This design was run with a modified .lib file in place of the original IHP SG13G2 PDK's. Gate delays, capacitances and power were changed (see the excerpt below), so these are not the results of the original IHP SG13G2. The PDK's .lef, .gds and wire RC files are unchanged.

### config.mk
export PLATFORM = ihp-sg13g2
export DESIGN_NAME = alu_param
export DESIGN_NICKNAME = d
export VERILOG_FILES = /design/src/rtl/alu_param.sv
export SDC_FILE = /design/constraint.sdc
export NUM_CORES = 1
export LEC_CHECK = 0
export ABC_AREA = 1
export BUFFER_PORTS_ARGS = -buffer_cell sg13g2_buf_2
export CELL_PAD_IN_SITES_DETAIL_PLACEMENT = 1
export CELL_PAD_IN_SITES_GLOBAL_PLACEMENT = 1
export CORE_UTILIZATION = 45
export DETAILED_ROUTE_END_ITERATION = 8
export LIB_FILES = /design/modified/sg13g2_stdcell_typ_1p20V_25C.lib
export PLACE_DENSITY = 0.82
export REMOVE_ABC_BUFFERS = 1
export SYNTH_ARGS = -nofsm -noshare
export SYNTH_HDL_FRONTEND = slang
export SYNTH_SLANG_ARGS = --single-unit
### constraint.sdc
create_clock -name clk -period 2.4 [get_ports clk]
set_input_delay 0.24 -clock clk [delete_from_list [all_inputs] [get_ports clk]]
set_output_delay 0.24 -clock clk [all_outputs]
set_load 0.05 [all_outputs]
### src/rtl/alu_param.sv
// Multi-cycle signed ALU: single-cycle add/sub/logic/slt, shift-add multiply, restoring divide.
// The divider is only built when ALU_PARAM_DIV_EN is defined; otherwise opcode 011 completes at once with zeros.
module alu_param #(
    parameter int WIDTH = 16
) (
    input  logic             clk,
    input  logic             reset,
    input  logic             start,
    input  logic [2:0]       opcode,
    input  logic [WIDTH-1:0] a,
    input  logic [WIDTH-1:0] b,
    output logic [WIDTH-1:0] result,
    output logic [WIDTH-1:0] remainder,
    output logic             busy,
    output logic             done,
    output logic             overflow,
    output logic             div_by_zero,
    output logic [1:0]       fsm_state
);

    // Handshake: an op is accepted on a rising edge with start=1 and busy=0; start is
    // ignored while busy=1; done pulses for one cycle when result/flags are updated.

    localparam logic [1:0] S_IDLE = 2'd0;
    localparam logic [1:0] S_MUL  = 2'd1;
`ifdef ALU_PARAM_DIV_EN
    localparam logic [1:0] S_DIV  = 2'd2;
`endif
    localparam int CW = $clog2(WIDTH);
    localparam logic [CW-1:0] LAST = CW'(WIDTH - 1);
    localparam logic [2*WIDTH-1:0] POS_MAX = {{(WIDTH+1){1'b0}}, {(WIDTH-1){1'b1}}};
    localparam logic [2*WIDTH-1:0] NEG_MAX = {{WIDTH{1'b0}}, 1'b1, {(WIDTH-1){1'b0}}};

    logic [1:0]         state;
    logic [CW-1:0]      count;
    logic               neg;
    logic [2*WIDTH-1:0] acc;
    logic [2*WIDTH-1:0] mcand;
    logic [WIDTH-1:0]   mplier;

    logic [WIDTH-1:0]   mag_a, mag_b, sum, diff;
    logic               slt;
    logic               q_single, q_ovf, q_dbz;
    logic [WIDTH-1:0]   q_result, q_rem;
    logic [2*WIDTH-1:0] acc_next;
    logic [WIDTH-1:0]   mul_res;
    logic               mul_ovf;

    assign fsm_state = state;
    assign mag_a = a[WIDTH-1] ? (~a + 1'b1) : a;
    assign mag_b = b[WIDTH-1] ? (~b + 1'b1) : b;
    assign sum   = a + b;
    assign diff  = a - b;
    assign slt   = $signed(a) < $signed(b);

    // Final multiply iteration feeds the result directly, so use the next accumulator value.
    assign acc_next = acc + (mplier[0] ? mcand : '0);
    assign mul_res  = neg ? (~acc_next[WIDTH-1:0] + 1'b1) : acc_next[WIDTH-1:0];
    assign mul_ovf  = neg ? (acc_next > NEG_MAX) : (acc_next > POS_MAX);

`ifdef ALU_PARAM_DIV_EN
    logic [WIDTH-1:0] quo, rem_r, dvsr;
    logic             sign_a;
    logic [WIDTH:0]   r_shift;
    logic             fits;
    logic [WIDTH-1:0] r_next, q_next, div_res, div_rem;
    logic             div_ovf;

    assign r_shift = {rem_r, quo[WIDTH-1]};
    assign fits    = r_shift >= {1'b0, dvsr};
    // When the trial subtraction succeeds the difference is below dvsr, so WIDTH bits suffice.
    assign r_next  = fits ? (r_shift[WIDTH-1:0] - dvsr) : r_shift[WIDTH-1:0];
    assign q_next  = {quo[WIDTH-2:0], fits};
    assign div_res = neg ? (~q_next + 1'b1) : q_next;
    assign div_rem = sign_a ? (~r_next + 1'b1) : r_next;
    assign div_ovf = !neg && q_next[WIDTH-1];
`endif

    always_comb begin
        q_single = 1'b1;
        q_result = '0;
        q_rem    = '0;
        q_ovf    = 1'b0;
        q_dbz    = 1'b0;
        case (opcode)
            3'b000: begin
                q_result = sum;
                q_ovf    = (a[WIDTH-1] == b[WIDTH-1]) && (sum[WIDTH-1] != a[WIDTH-1]);
            end
            3'b001: begin
                q_result = diff;
                q_ovf    = (a[WIDTH-1] != b[WIDTH-1]) && (diff[WIDTH-1] != a[WIDTH-1]);
            end
            3'b010: q_single = 1'b0;
            3'b011: begin
`ifdef ALU_PARAM_DIV_EN
                if (b == '0) begin
                    q_result = '1;
                    q_rem    = a;
                    q_dbz    = 1'b1;
                end else begin
                    q_single = 1'b0;
                end
`endif
            end
            3'b100: q_result = a & b;
            3'b101: q_result = a | b;
            3'b110: q_result = a ^ b;
            default: q_result = {{(WIDTH-1){1'b0}}, slt};
        endcase
    end

    always_ff @(posedge clk) begin
        if (reset) begin
            state       <= S_IDLE;
            count       <= '0;
            neg         <= 1'b0;
            acc         <= '0;
            mcand       <= '0;
            mplier      <= '0;
            result      <= '0;
            remainder   <= '0;
            busy        <= 1'b0;
            done        <= 1'b0;
            overflow    <= 1'b0;
            div_by_zero <= 1'b0;
`ifdef ALU_PARAM_DIV_EN
            quo         <= '0;
            rem_r       <= '0;
            dvsr        <= '0;
            sign_a      <= 1'b0;
`endif
        end else begin
            done <= 1'b0;
            case (state)
                S_IDLE: begin
                    if (start) begin
                        count <= '0;
                        neg   <= a[WIDTH-1] ^ b[WIDTH-1];
                        if (q_single) begin
                            done        <= 1'b1;
                            result      <= q_result;
                            remainder   <= q_rem;
                            overflow    <= q_ovf;
                            div_by_zero <= q_dbz;
                        end else if (opcode == 3'b010) begin
                            state  <= S_MUL;
                            busy   <= 1'b1;
                            acc    <= '0;
                            mcand  <= {{WIDTH{1'b0}}, mag_a};
                            mplier <= mag_b;
                        end
`ifdef ALU_PARAM_DIV_EN
                        else begin
                            state  <= S_DIV;
                            busy   <= 1'b1;
                            quo    <= mag_a;
                            rem_r  <= '0;
                            dvsr   <= mag_b;
                            sign_a <= a[WIDTH-1];
                        end
`endif
                    end
                end
                S_MUL: begin
                    acc    <= acc_next;
                    mcand  <= mcand << 1;
                    mplier <= mplier >> 1;
                    count  <= count + 1'b1;
                    if (count == LAST) begin
                        state       <= S_IDLE;
                        busy        <= 1'b0;
                        done        <= 1'b1;
                        count       <= '0;
                        result      <= mul_res;
                        remainder   <= '0;
                        overflow    <= mul_ovf;
                        div_by_zero <= 1'b0;
                    end
                end
`ifdef ALU_PARAM_DIV_EN
                S_DIV: begin
                    quo   <= q_next;
                    rem_r <= r_next;
                    count <= count + 1'b1;
                    if (count == LAST) begin
                        state       <= S_IDLE;
                        busy        <= 1'b0;
                        done        <= 1'b1;
                        count       <= '0;
                        result      <= div_res;
                        remainder   <= div_rem;
                        overflow    <= div_ovf;
                        div_by_zero <= 1'b0;
                    end
                end
`endif
                default: begin
                    state <= S_IDLE;
                    busy  <= 1'b0;
                end
            endcase
        end
    end

endmodule

### ihp-sg13g2_excerpts/config.mk
# From ihp-sg13g2/config.mk (excerpt)
# The design's config.mk overrides what is set with ?=.
export DONT_USE_CELLS += \
sg13g2_lgcp_1 \
sg13g2_sighold \
sg13g2_slgcp_1 \
sg13g2_dfrbp_2
export MIN_ROUTING_LAYER    ?= Metal2
export MAX_ROUTING_LAYER    ?= Metal5
### ihp-sg13g2_excerpts/tech.lef
# From ihp-sg13g2/lef/sg13g2_tech.lef (excerpt)
LAYER Metal2
  TYPE ROUTING ;
  DIRECTION VERTICAL ;
  PITCH 0.48 ;
  WIDTH 0.20 ;
END Metal2
LAYER Metal3
  TYPE ROUTING ;
  DIRECTION HORIZONTAL ;
  PITCH 0.42 ;
  WIDTH 0.20 ;
END Metal3
LAYER Metal4
  TYPE ROUTING ;
  DIRECTION VERTICAL ;
  PITCH 0.48 ;
  WIDTH 0.20 ;
END Metal4
LAYER Metal5
  TYPE ROUTING ;
  DIRECTION HORIZONTAL ;
  PITCH 0.42 ;
  WIDTH 0.20 ;
END Metal5
# From ihp-sg13g2/lef/sg13g2_stdcell.lef (excerpt)
SITE CoreSite
  CLASS CORE ;
  SIZE 0.48 BY 3.78 ;
END CoreSite
### ihp-sg13g2_excerpts/setRC.tcl
# From ihp-sg13g2/setRC.tcl (excerpt)
# kohm/um and pF/um, for estimates until the routed wires are extracted.
set_layer_rc -layer Metal2 -resistance 2.53519E-03 -capacitance 1.69121E-04
set_layer_rc -layer Metal3 -resistance 1.54329E-03 -capacitance 1.82832E-04
set_layer_rc -layer Metal4 -resistance 6.31424E-04 -capacitance 1.66454E-04
set_layer_rc -layer Metal5 -resistance 6.84051E-04 -capacitance 8.57431E-05
set_wire_rc -signal -resistance 2.07259E-03 -capacitance 1.73072E-04
set_wire_rc -clock -resistance 2.48603E-03 -capacitance 1.44812E-04
### ihp-sg13g2_excerpts/modified/cells.lib
/* modified .lib: these are not the original PDK's values */
/* Excerpt of the modified library that the flow read. It holds, for a selection of cell families,
   the type with the most instances after synthesis (run 1). It also covers part of the worst setup
   path after synthesis (run 1). Delay tables are given for some arcs of that path, cut to the rows
   and columns near its slews and loads. Of an arc's conditions, only those that set its delay on
   the path are kept. The other tables are samples, cut to their first index points. Other cells,
   attributes and tables are omitted. */
/* /design/modified/sg13g2_stdcell_typ_1p20V_25C.lib (modified) */
library (sg13g2_stdcell_typ_1p20V_25C) {
  delay_model : table_lookup;
  capacitive_load_unit (1,pf);
  leakage_power_unit : "1pW";
  time_unit : "1ns";
  voltage_unit : "1V";
  input_threshold_pct_fall : 50;
  input_threshold_pct_rise : 50;
  nom_voltage : 1.2;
  output_threshold_pct_fall : 50;
  output_threshold_pct_rise : 50;
  slew_lower_threshold_pct_fall : 20;
  slew_lower_threshold_pct_rise : 20;
  slew_upper_threshold_pct_fall : 80;
  slew_upper_threshold_pct_rise : 80;
  power_lut_template (POWER_7x7ds1) {
    variable_1 : input_transition_time;
    variable_2 : total_output_net_capacitance;
  }
  lu_table_template (TIMING_DELAY_7x7ds1) {
    variable_1 : input_net_transition;
    variable_2 : total_output_net_capacitance;
  }
  power_lut_template (passive_POWER_7x1ds1) {
    variable_1 : input_transition_time;
  }
  cell (sg13g2_a21oi_1) {
    area : 9.072;
    cell_leakage_power : 97.3055;
    pin (Y) {
      direction : "output";
      function : "!((A1*A2)+B1)";
      timing () {
        related_pin : "A1";
        timing_sense : negative_unate;
        timing_type : combinational;
        cell_fall (TIMING_DELAY_7x7ds1) {
          index_1 ("0.0186, 0.0966, 0.174");
          index_2 ("0.001, 0.0234");
          values ( \
            "0.0292205, 0.099365", \
            "0.0507881, 0.130452", \
            "0.0642811, 0.157795" \
          );
        }
      }
      internal_power () {
        related_pin : "B1";
        rise_power (POWER_7x7ds1) {
          index_1 ("0.0186, 0.0966");
          index_2 ("0.001, 0.0234, 0.039");
          values ( \
            "0.00213864, 0.00256534, 0.00252598", \
            "0.00208195, 0.00232801, 0.00237381" \
          );
        }
      }
    }
    pin (A1) {
      direction : "input";
      capacitance : 0.00210974;
      rise_capacitance : 0.00209014;
      fall_capacitance : 0.00212934;
    }
    pin (A2) {
      direction : "input";
      capacitance : 0.00213464;
      rise_capacitance : 0.00216707;
      fall_capacitance : 0.00210221;
    }
    pin (B1) {
      direction : "input";
      capacitance : 0.0020148;
      rise_capacitance : 0.00206416;
      fall_capacitance : 0.00196545;
    }
  }
  cell (sg13g2_and3_1) {
    area : 12.7008;
    cell_leakage_power : 108.53;
    pin (X) {
      direction : "output";
      function : "(A*B*C)";
      timing () {
        related_pin : "A";
        timing_sense : positive_unate;
        timing_type : combinational;
        cell_rise (TIMING_DELAY_7x7ds1) {
          index_1 ("0.0186, 0.0966, 0.174");
          index_2 ("0.001, 0.0234, 0.039");
          values ( \
            "0.0593343, 0.109235, 0.138251", \
            "0.080322, 0.13056, 0.159766", \
            "0.0956003, 0.146851, 0.176071" \
          );
        }
      }
    }
    pin (A) {
      direction : "input";
      capacitance : 0.00200322;
      rise_capacitance : 0.00199759;
      fall_capacitance : 0.00200884;
    }
    pin (B) {
      direction : "input";
      capacitance : 0.00198638;
      rise_capacitance : 0.00201966;
      fall_capacitance : 0.00195311;
    }
    pin (C) {
      direction : "input";
      capacitance : 0.00199276;
      rise_capacitance : 0.00203552;
      fall_capacitance : 0.00195;
    }
  }
  cell (sg13g2_buf_1) {
    area : 7.2576;
    cell_leakage_power : 146.722;
    pin (X) {
      direction : "output";
      function : "A";
    }
    pin (A) {
      direction : "input";
      capacitance : 0.00203705;
      rise_capacitance : 0.00206346;
      fall_capacitance : 0.00201065;
    }
  }
  cell (sg13g2_buf_16) {
    area : 45.36;
    pin (X) {
      direction : "output";
      function : "A";
      timing () {
        related_pin : "A";
        timing_sense : positive_unate;
        timing_type : combinational;
        cell_rise (TIMING_DELAY_7x7ds1) {
          index_1 ("0.0966, 0.174, 0.3294");
          index_2 ("0.001, 0.3744");
          values ( \
            "0.0580382, 0.104641", \
            "0.0731761, 0.121029", \
            "0.0951898, 0.145682" \
          );
        }
      }
    }
    pin (A) {
      direction : "input";
      capacitance : 0.0153449;
      rise_capacitance : 0.0156022;
      fall_capacitance : 0.0150876;
    }
  }
  cell (sg13g2_dfrbpq_1) {
    area : 48.9888;
    cell_leakage_power : 576.883;
    pin (Q) {
      direction : "output";
      function : "IQ";
      timing () {
        related_pin : "CLK";
        timing_sense : non_unate;
        timing_type : rising_edge;
        cell_rise (TIMING_DELAY_7x7ds1) {
          index_1 ("0.0186, 0.0966");
          index_2 ("0.0234, 0.039, 0.0648");
          values ( \
            "0.161736, 0.193357, 0.245822", \
            "0.189582, 0.221288, 0.273492" \
          );
        }
      }
    }
    pin (CLK) {
      direction : "input";
      capacitance : 0.00293586;
      rise_capacitance : 0.00314751;
      fall_capacitance : 0.00268893;
      internal_power () {
        rise_power (passive_POWER_7x1ds1) {
          index_1 ("0.0186, 0.0966, 0.174");
          values ( \
            "0.013698, 0.013219, 0.0132518" \
          );
        }
      }
    }
    pin (D) {
      direction : "input";
      capacitance : 0.0015048;
      rise_capacitance : 0.0014941;
      fall_capacitance : 0.0015155;
    }
    pin (RESET_B) {
      direction : "input";
      capacitance : 0.00539186;
      rise_capacitance : 0.00540239;
      fall_capacitance : 0.00538308;
    }
    ff (IQ,IQN) {
      clear : "RESET_B'";
      clocked_on : "CLK";
      next_state : "D";
    }
  }
  cell (sg13g2_inv_1) {
    area : 5.4432;
    cell_leakage_power : 75.6038;
    pin (Y) {
      direction : "output";
      function : "!(A)";
      timing () {
        related_pin : "A";
        timing_sense : negative_unate;
        timing_type : combinational;
        cell_rise (TIMING_DELAY_7x7ds1) {
          index_1 ("0.0186, 0.0966, 0.174");
          index_2 ("0.001, 0.0234");
          values ( \
            "0.0180969, 0.0747093", \
            "0.0350534, 0.112094", \
            "0.0435242, 0.141706" \
          );
        }
      }
    }
    pin (A) {
      direction : "input";
      capacitance : 0.00212191;
      rise_capacitance : 0.00216021;
      fall_capacitance : 0.00208363;
    }
  }
  cell (sg13g2_nand2_1) {
    area : 7.2576;
    cell_leakage_power : 87.7452;
    pin (Y) {
      direction : "output";
      function : "!(A*B)";
    }
    pin (A) {
      direction : "input";
      capacitance : 0.0031168;
      rise_capacitance : 0.00316185;
      fall_capacitance : 0.00307176;
    }
    pin (B) {
      direction : "input";
      capacitance : 0.00321637;
      rise_capacitance : 0.00334371;
      fall_capacitance : 0.00308902;
    }
  }
  cell (sg13g2_nand2_2) {
    area : 10.8864;
    pin (Y) {
      direction : "output";
      function : "!(A*B)";
      timing () {
        related_pin : "B";
        timing_sense : negative_unate;
        timing_type : combinational;
        cell_fall (TIMING_DELAY_7x7ds1) {
          index_1 ("0.0186, 0.0966");
          index_2 ("0.001, 0.0468");
          values ( \
            "0.0285088, 0.113207", \
            "0.0487522, 0.14463" \
          );
        }
      }
    }
    pin (A) {
      direction : "input";
      capacitance : 0.00603895;
      rise_capacitance : 0.00613896;
      fall_capacitance : 0.00593895;
    }
    pin (B) {
      direction : "input";
      capacitance : 0.00617018;
      rise_capacitance : 0.00642849;
      fall_capacitance : 0.00591187;
    }
  }
  cell (sg13g2_nor2_1) {
    area : 7.2576;
    cell_leakage_power : 110.288;
    pin (Y) {
      direction : "output";
      function : "!(A+B)";
      internal_power () {
        related_pin : "B";
        rise_power (POWER_7x7ds1) {
          index_1 ("0.0186, 0.0966");
          index_2 ("0.001, 0.0234");
          values ( \
            "0.00367142, 0.00435812", \
            "0.00353431, 0.00394181" \
          );
        }
      }
    }
    pin (A) {
      direction : "input";
      capacitance : 0.00273661;
      rise_capacitance : 0.00271096;
      fall_capacitance : 0.00276226;
    }
    pin (B) {
      direction : "input";
      capacitance : 0.00262715;
      rise_capacitance : 0.00269349;
      fall_capacitance : 0.00256081;
    }
  }
  cell (sg13g2_nor3_2) {
    area : 16.3296;
    pin (Y) {
      direction : "output";
      function : "!(A+B+C)";
      timing () {
        related_pin : "B";
        timing_sense : negative_unate;
        timing_type : combinational;
        cell_rise (TIMING_DELAY_7x7ds1) {
          index_1 ("0.0186, 0.0966, 0.174");
          index_2 ("0.001, 0.0468");
          values ( \
            "0.0401125, 0.167025", \
            "0.055331, 0.185063", \
            "0.0643591, 0.201298" \
          );
        }
      }
    }
    pin (A) {
      direction : "input";
      capacitance : 0.00518372;
      rise_capacitance : 0.00512452;
      fall_capacitance : 0.00524292;
    }
    pin (B) {
      direction : "input";
      capacitance : 0.00517662;
      rise_capacitance : 0.00517513;
      fall_capacitance : 0.0051781;
    }
    pin (C) {
      direction : "input";
      capacitance : 0.00501466;
      rise_capacitance : 0.00516884;
      fall_capacitance : 0.00486049;
    }
  }
  cell (sg13g2_o21ai_1) {
    area : 9.072;
    cell_leakage_power : 170.964;
    pin (Y) {
      direction : "output";
      function : "!((A1+A2)*B1)";
      timing () {
        related_pin : "B1";
        timing_sense : negative_unate;
        timing_type : combinational;
        when : "(!A1 * A2)";
        cell_fall (TIMING_DELAY_7x7ds1) {
          index_1 ("0.0186, 0.0966");
          index_2 ("0.001, 0.0234, 0.039");
          values ( \
            "0.0177088, 0.0727442, 0.110017", \
            "0.0297648, 0.0956449, 0.133479" \
          );
        }
      }
    }
    pin (A1) {
      direction : "input";
      capacitance : 0.00256238;
      rise_capacitance : 0.00263278;
      fall_capacitance : 0.00249198;
    }
    pin (A2) {
      direction : "input";
      capacitance : 0.00253886;
      rise_capacitance : 0.00268093;
      fall_capacitance : 0.00239678;
    }
    pin (B1) {
      direction : "input";
      capacitance : 0.00243932;
      rise_capacitance : 0.00250771;
      fall_capacitance : 0.00237093;
    }
  }
  cell (sg13g2_tiehi) {
    area : 7.2576;
    cell_leakage_power : 63.8727;
    pin (L_HI) {
      direction : "output";
      function : "1";
    }
  }
  cell (sg13g2_xnor2_1) {
    area : 14.5152;
    cell_leakage_power : 212.296;
    pin (Y) {
      direction : "output";
      function : "!(A^B)";
      timing () {
        related_pin : "B";
        timing_sense : positive_unate;
        timing_type : combinational;
        when : "A";
        cell_fall (TIMING_DELAY_7x7ds1) {
          index_1 ("0.0186, 0.0966");
          index_2 ("0.001, 0.0234");
          values ( \
            "0.0575519, 0.130552", \
            "0.0831664, 0.158097" \
          );
        }
      }
    }
    pin (A) {
      direction : "input";
      capacitance : 0.00550935;
      rise_capacitance : 0.00554188;
      fall_capacitance : 0.00547683;
    }
    pin (B) {
      direction : "input";
      capacitance : 0.00498654;
      rise_capacitance : 0.00500742;
      fall_capacitance : 0.00496567;
    }
  }
}
The following results are with the modified .lib, not the original.
# Word-level counts from Yosys, hierarchy flattened
# Cells that the tools add are included.
# word_totals
register_bits	123
wordCells	102
inputBits	38
# op_classes
n_addsub	7
order_cmp	3
n_bitwise	7
n_mux	46
eq_ne	16
n_reduce_logical	11
# ops
op	count
16-bit two-way mux	11
32-bit two-way mux	5
32-bit one-hot mux with 2 select lines	2
16-bit one-hot mux with 2 select lines	3
16-bit one-hot mux with 6 select lines	1
16-bit by 1-bit adder with 16-bit output (second input constant)	3
16-bit inverter	3
32-bit adder	1
32-bit by 15-bit > comparator with 1-bit output (second input constant)	1
32-bit by 16-bit > comparator with 1-bit output (second input constant)	1
16-bit adder	1
16-bit bitwise AND	1
16-bit < comparator	1
16-bit OR	1
16-bit subtractor	1
16-bit XOR	1
1-bit two-way mux	12
1-bit one-hot mux with 2 select lines	5
3-bit equality test (second input constant)	3
4-bit two-way mux	2
2-bit inequality test (second input constant)	4
4-bit one-hot mux with 2 select lines	1
3-bit by 2-bit equality test with 1-bit output (second input constant)	2
2-bit two-way mux	3
other kinds (16)	21

# Depth between registers and ports, before layout
# Gate-level depths: netlist (run 1).
# depth
word_depth	7
mapped_depth	38
mapped_depth_nobuf	37

# Least setup slack after synthesis (run 1)
# OpenSTA, ideal clock, no wires.
# synth_path
path_type	register to register
from	register mplier[0]
to	register overflow
stages_incl_launch_ff	34
period_less_slack_ns	1.502
setup_slack_ns	0.898
arrival_ns	1.418
t_required_ns	2.316
cell_sequence	dfrbpq_1 buf_16 a21oi_1 nor2_2 nor2b_2 nor2b_2 nor2b_2 nor2_1 xnor2_1 nor2_2 nor2b_2 nand2_2 nor2_2 o21ai_1 nor2_2 o21ai_1 nor2_2 o21ai_1 nor2_2 o21ai_1 o21ai_1 o21ai_1 nor2b_2 o21ai_1 nor2_2 o21ai_1 nor3_2 o21ai_1 nor3_2 o21ai_1 nor3_2 nor2b_1 nor2b_2 nor2b_2
# synth_between
elab_chain_len	6
word_cells_on_any_way	7
classes_between	1 x add/sub; 2 x order compare; 4 x mux
# synth_lines
element	line_no	source
start: declaration	39	logic [WIDTH-1:0] mplier;
start signal: assignment	151	mplier <= mag_b;
start signal: assignment	168	mplier <= mplier >> 1;
32-bit two-way mux *	57	assign acc_next = acc + (mplier[0] ? mcand : '0);
32-bit adder *	57	
32-bit by 15-bit > comparator with 1-bit output / 32-bit by 16-bit > comparator with 1-bit output (equally long branches)	59	assign mul_ovf = neg ? (acc_next > NEG_MAX) : (acc_next > POS_MAX);
1-bit two-way mux *	59	
1-bit two-way mux *	170	if (count == LAST) begin
1-bit one-hot mux with 2 select lines *	135	case (state)
end signal: assignment	144	overflow <= q_ovf;
end signal: assignment	177	overflow <= mul_ovf;
end: declaration	16	output logic overflow,
# Mark *: on every way between the ends. The rest lies on a longest branch, timed or not. The select of a mux whose other input is x is not followed.
# A chain may end at the register's enable or synchronous reset.

# Worst setup path after layout (run 1)
# Ends and elaborated chain as after synthesis.

# Cells and area after synthesis (run 1), for the excerpt's cell types
# synth_cells_by_type
cell_type	count	total_area_um2
nor2_1	292	2119.2
inv_1	138	751.2
dfrbpq_1	104	5094.8
a21oi_1	93	843.7
o21ai_1	87	789.3
buf_1	72	522.5
nand2_1	59	428.2
xnor2_1	41	595.1
nor3_2	22	359.3
and3_1	6	76.2
nand2_2	2	21.8
buf_16	1	45.4
tiehi	1	7.3
types not in the excerpt (22)	352	3816.9
all cells	1270	15470.8

# Cell delays on the worst setup path before layout (run 1)
# OpenSTA, ideal clock, no wires.
# synth_path_start
path_type	register to register
launch_clk_at_ns	0.0000
# synth_arcs
cell_type	pins	edges	in_slew_ns	load_pF	cell_delay_ns
dfrbpq_1	CLK->Q	rise->rise	0.0000	0.0386	0.1860
buf_16	A->X	rise->rise	0.1199	0.0250	0.0656
a21oi_1	A1->Y	rise->fall	0.0155	0.0053	0.0417
nor2_2	A->Y	fall->rise	0.0385	0.0052	0.0360
nor2b_2	B_N->Y	rise->rise	0.0254	0.0106	0.0684
nor2b_2	A->Y	rise->fall	0.0396	0.0050	0.0190
nor2b_2	A->Y	fall->rise	0.0159	0.0132	0.0411
nor2_1	B->Y	rise->fall	0.0454	0.0050	0.0247
xnor2_1	B->Y	fall->fall	0.0204	0.0119	0.0938
nor2_2	B->Y	fall->rise	0.0718	0.0052	0.0368
nor2b_2	B_N->Y	rise->rise	0.0304	0.0091	0.0672
nand2_2	B->Y	rise->fall	0.0402	0.0104	0.0521
(+10 left out)	--	--	--	--	--
nor2b_2	A->Y	fall->rise	0.0310	0.0025	0.0239
o21ai_1	B1->Y	rise->fall	0.0192	0.0049	0.0274
nor2_2	B->Y	fall->rise	0.0308	0.0025	0.0242
o21ai_1	B1->Y	rise->fall	0.0192	0.0052	0.0281
nor3_2	B->Y	fall->rise	0.0317	0.0025	0.0469
o21ai_1	B1->Y	rise->fall	0.0335	0.0049	0.0298
nor3_2	C->Y	fall->rise	0.0307	0.0025	0.0352
o21ai_1	B1->Y	rise->fall	0.0337	0.0049	0.0299
nor3_2	C->Y	fall->rise	0.0285	0.0027	0.0353
nor2b_1	A->Y	rise->fall	0.0342	0.0050	0.0224
nor2b_2	A->Y	fall->rise	0.0184	0.0052	0.0268
nor2b_2	A->Y	rise->fall	0.0254	0.0015	0.0139
# synth_path_end
arrival_ns	1.4180
t_required_ns	2.3159
setup_slack_ns	0.8979

The following results are with the modified .lib, not the original.
==> results.toml, run 1 <==
[power_and_ir_drop]
ir_worst_vdd_mv = 15.21
finalPower_mw = 5.197
p_leak_nw = 1008
power_per_cell_area_nw_per_um2 = 295.7

[synth]
avgSynthCellArea_sq_um = 12.18
synth_seq_area_share = 0.3293
synthTopCellsByArea = "dfrbpq_1, nor2_1, a21oi_1"
netlist_area_sq_um = 15470
synth_top_area_share = 0.3293
synth_cell_types = 35
yosys.cell_count.top_type = "nor2_1"
synthTopCellsByCount = "nor2_1, inv_1, dfrbpq_1, a21oi_1, o21ai_1"
synth_warnings = 1
yosys.area.top_type = "dfrbpq_1"
synth_cells = 1270
ys.flop_type = "dfrbpq_1"
synth_seq_cells = 104

[setup_path]
crit_arrival_ns = 1.89
r2r-end = "overflow$_SDFFE_PP0P_"
critPathSlowestCell = "dfrbpq_1"
crit_path_frequent_cell = "o21ai_1"
reg2regPathDepth = 34
criticalPathCategory = "reg -> reg"
cp_data_required_time_ns = 2.49
cp-end-kind = "flop"
cpPeakStageDelay_ns = 0.19
start_kind = "flop"
r2r_start = "mplier[0]$_SDFFE_PP0P_"
path_max_fanout = 8
r2r_setup_slack_ns = 0.60

[cells_and_area]
layout.cells.non_filler = 1466
diodes = 0
fin_nets = 1498
fin_area_sq_um = 17580
area_growth_pct = 13.60
drive_above_1_share = 0.1392
fin_util = 0.5242

[outcome]
violations = "fanout limit"
status = "complete, but fails checks"

[timing]
fin_crit_ns = 1.802
max_freq_ghz = 0.5548
fin_worst_skew_ns = 0.006453
tightestPinTransition_ns = 0.3234
finalSetupTns_ns = 0
slew_headroom = 0.8710
timing.final.ws_setup_ns = 0.5977
hold_viol = 0
min_period_over_period = 0.7510
setup_viol = 0
hold_ws_ns = 0.2042
fanout_violations = 1
finalMaxSlewViolations = 0
rsz0062_at_grt = "no"

[grt]
grt-ovfl-total = 0
first_global_vias = 8868
grt_use_total = 0.1013
grt_max_degree = 17
antenna_found_initial = 0
grt_pass1_wl_mm = 57.99

[die]
core-area_sq_um = 33530
dieArea_sq_um = 48590
well_tap_count = 0
row_count = 48
fp.dieH_microns = 220.4
floorplan.initialDensity = 0.4615
pin_count = 76
die_w_microns = 220.4

[hold_path]
hold_class = "reg -> reg"
holdPathEnd = "result[10]$_SDFFE_PP0P_"
holdCritStartpoint = "result[10]$_SDFFE_PP0P_"
whs_path_depth = 2

[cts]
cts_resized = 0
clockBufferDepth = 2
clock_sinks = 104
clkSlewWorstSetupHoldPaths_ns = 0.02
ctsHoldBuffers = 0
cts_tree = "done"
cts_inserted_buffers = 17
clockRootBuffer = "buf_8"
clk_latency_ns = 0.17
cts_setup_buffers = 0
htreeDepth = 4

[routing]
drt_iter0_drc = 519
detail_route.wl_per_cell_microns = 24.99
dr.pass1.iters = 5
vias_per_cell = 5.902
ant_nets = 0
drt_wl_total_mm = 36.64
drc = 0
vias = 8652

[placed_design]
placed_area_sq_um = 16710
place_inst = 1441
place_ws_ns = 0.6063
dp_hpwl_mm = 30.01
io_buffers = 57
gp_congestion = 0.4985

[job]
max-cap-violations = 0
[placed cells by master, fill, tap and decap left out, types with 16 or more instances in the layout]
master    Yosys  layout
a22oi_1      64      64
nor2_2       50      50
tiehi         1     104
inv_1       138     138
tielo         1      18
a221oi_1     24      24
a21oi_1      93      93
nand3_1      29      29
a21oi_2      18      18
buf_16        1      16
buf_2         1      57
dfrbpq_1    104     104
o21ai_1      87      87
nor2b_2      18      18
buf_1        72      72
nor3_2       22      22
nor3_1       71      71
nor2_1      292     292
nor2b_1      40      40
nand2_1      59      59
xnor2_1      41      41
[critical path, delay by kind of cell (launching register included)]
kind                      cells  cell delay (ns)
xor gates and xnor gates      1             0.12
and+or+nand+nor              21             0.84
buffers and inverters         1             0.13
AOI/OAI and AO/OA            11             0.44
DFF                           1             0.19
[logic make-up after synthesis]
family,share of synthesized area
AND/OR/NAND/NOR,0.3368
buffers and inverters,0.09828
AO/OA/AOI/OAI,0.1915
other,0.0009382
XOR/XNOR,0.04316
flip-flops,0.3293
[flip-flops by register name, summed over array words and instances (netlist names)]
signal	flops
acc	32
overflow	1
mplier	16
result	16
neg	1
mcand	32
busy	1
count	4
done	1
[worst max path at each step]
stage | start | end | slack [ns] | depth (start not counted)
floorplan | busy$_SDFFE_PP0P_ | mcand[11]$_SDFFE_PP0P_ | 0.50 | 5
global placement | b[1] | overflow$_SDFFE_PP0P_ | 0.66 | 37
detailed placement | mplier[0]$_SDFFE_PP0P_ | overflow$_SDFFE_PP0P_ | 0.61 | 34
CTS | mplier[0]$_SDFFE_PP0P_ | overflow$_SDFFE_PP0P_ | 0.61 | 34
global route | mplier[0]$_SDFFE_PP0P_ | overflow$_SDFFE_PP0P_ | 0.43 | 34
finish | mplier[0]$_SDFFE_PP0P_ | overflow$_SDFFE_PP0P_ | 0.60 | 34
[where the power goes]
part | switching, mW | internal (mW)
clock | 0.540 | 1.12
combinational | 0.344 | 0.197
sequential | 0.0143 | 2.98
total | 0.899 | 4.30
[per-layer routing]
layer,up-vias,global-route usage,routed length (microns)
Metal4,7,0.002170,1151
Metal1,4532,-,-
Metal5,-,0,36
Metal3,174,0.1509,14880
Metal2,3939,0.2639,20580
[cell type report]
class                           instances  area, sq um
Fill cell                            2595        15950
Multi-Input combinational cell        938         8843
Sequential cell                       104         5095
Timing Repair Buffer                  129         1040
Tie cell                              122        885.4
Clock buffer                           25        865.5
Inverter                              148        849.1
No activity file was read; power rests on OpenSTA's default activity.
==> run 2, diff against run 1 <==
==> constraint.sdc (replaced) <==
create_clock -name clk -period 1.68 [get_ports clk]
set_input_delay 0.168 -clock clk [delete_from_list [all_inputs] [get_ports clk]]
set_output_delay 0.168 -clock clk [all_outputs]
set_load 0.05 [all_outputs]
The following results are with the modified .lib, not the original.
==> run 2 against run 1 <==
The flow finishes with violations (fanout limit, setup timing). Critical path depth up 3. Combinational power up 44%. Sequential cell count unchanged. Final area up 2.7%. Die area unchanged. Global-route usage up 0.23 points. Non-clock buffer count up 50. Largest cell class unchanged.
==> results.toml, run 2 (synthesis gave the netlist of run 1 again) <==
[setup_path]
cpPeakStageDelay_ns = 0.13
critPathLaunch = "mplier[0]$_SDFFE_PP0P_"
cp_top_family = "simple AND/OR/NAND/NOR gates"
crit_path_frequent_cell = "nor2b_2"
critPathSlowestCell = "dfrbpq_2"
cp.depth = 37
r2r_start = "mplier[0]$_SDFFE_PP0P_"
path_max_fanout = 8
criticalPathCategory = "reg -> reg"
cp-end-kind = "flop"
worst-path-buf-inv = 3
cp_data_required_time_ns = 1.76
start_kind = "flop"
crit_arrival_ns = 1.81
reg2regPathDepth = 37

[die]
fp.dieH_microns = 220.4
well_tap_count = 0
core-area_sq_um = 33530
row_count = 48
floorplan.initialDensity = 0.4615
die_w_microns = 220.4
dieArea_sq_um = 48590
pin_count = 76

[cells_and_area]
final_common_cell = "nor2_1"
area_growth_pct = 16.63
mostFrequentLayoutCells = "nor2_1, inv_1, buf_1"
fin_nets = 1548
reg_top3 = "acc (32), mcand (32)"
diodes = 0
drive_above_1_share = 0.1471

[cts]
cts_tree = "done"
cts_inserted_buffers = 17
htreeDepth = 4
clk_latency_ns = 0.18
clock_sinks = 104
clkSlewWorstSetupHoldPaths_ns = 0.02
clockBufferDepth = 2
clockRootBuffer = "buf_8"

[grt]
grt_use_total = 0.1036
use_metal2 = 0.2663
grt-ovfl-total = 0
grtUsagemetal4 = 0.004069
antenna_found_initial = 0
grt_pass1_wl_mm = 59.10
first_global_vias = 9044
grt_max_degree = 17
grt_most_used_layer = "Metal2"
metal3_usage = 0.1557

[routing]
drt_wl_total_mm = 38.28
dr.pass1.iters = 5
ant_nets = 0
vias = 8978
detail_route.wl_per_cell_microns = 25.25
vias_per_cell = 5.922
drt_iter0_drc = 517
drc = 0

[timing]
min_period_over_period = 1.029
fin_crit_ns = 1.729
setup_viol = 3
slew_headroom = 0.8991
finalMaxSlewViolations = 0
max_freq_ghz = 0.5784
rsz0062_at_grt = "yes"
finalSetupTns_ns = -0.09699
tightestPinTransition_ns = 0.2530
timing.final.ws_setup_ns = -0.04876
hold_viol = 0
hold_ws_ns = 0.1272
fin_worst_skew_ns = 0.01794
fanout_violations = 1

[power_and_ir_drop]
ir_worst_vdd_mv = 17.04
power_per_cell_area_nw_per_um2 = 414.5
p_leak_nw = 980.3

[outcome]
violations = "fanout limit, setup timing"
status = "complete, but fails checks"

[job]
max-cap-violations = 0

[hold_path]
hold_class = "in -> reg"
holdCritStartpoint = "reset"
whs_path_depth = 2

[placed_design]
dp_hpwl_mm = 30.38
gp_congestion = 0.4995
io_buffers = 57
[run 2: cell count changes in the layout (fill, tap and decap cells not counted), moves of 3 or more]
cell,change
nor2_2,+5
nor3_1,-4
inv_1,-3
inv_2,+3
nor3_2,+4
buf_1,+47
nor2_1,-5
[run 2: power by group]
part	internal (mW)	switching, mW
logic	0.285	0.498
registers	4.26	0.0214
clock network	1.60	0.815
[run 2: stage by stage]
stage	worst slack, ns	instances	util	instance area, sq um	total power [mW]
finish	-0.04876	1516	0.5382	18050	7.479
global route	-0.2083	1516	0.5382	18050	7.688
CTS	0.002044	1479	0.5276	17690	7.492
detailed placement	-0.03173	1453	0.5016	16820	5.070
global placement	0.009948	1453	0.5016	16820	5.049
floorplan	-0.2214	1312	-	15670	4.797
[run 2: layout make-up]
cell class,instances,area (sq um)
Inverter,148,870.9
Multi-Input combinational cell,938,8905
Sequential cell,104,5097
Fill cell,2559,15480
Clock buffer,25,865.5
Timing Repair Buffer,179,1422
Tie cell,122,885.4
[run 2: repair_timing]
action                                  in CTS  in global routing
hold endpoints to repair                     0                  0
hold buffers                                 0                  0
setup buffers                                1                 37
pin swaps                                    1                 20
endpoints found under the setup margin       1                  6
gates resized for setup                      0                 17
[run 2: metal layers]
layer	vias up	wire (microns)	share of wire
Metal1	4619	-	-
Metal2	4146	21360	0.56
Metal3	213	15670	0.41
Metal4	0	1251	0.033
Metal5	-	0	0
[run 2: path summary, 6_finish.rpt]
| check | slack, ns | endpoint |
|---|---|---|
| setup / recovery | -0.05 | overflow$_SDFFE_PP0P_ |
| hold / removal | 0.13 | mplier[2]$_SDFFE_PP0P_ |
| hold reg to reg | 0.20 | count[1]$_SDFFE_PP0P_ |
| setup reg to reg | -0.05 | overflow$_SDFFE_PP0P_ |
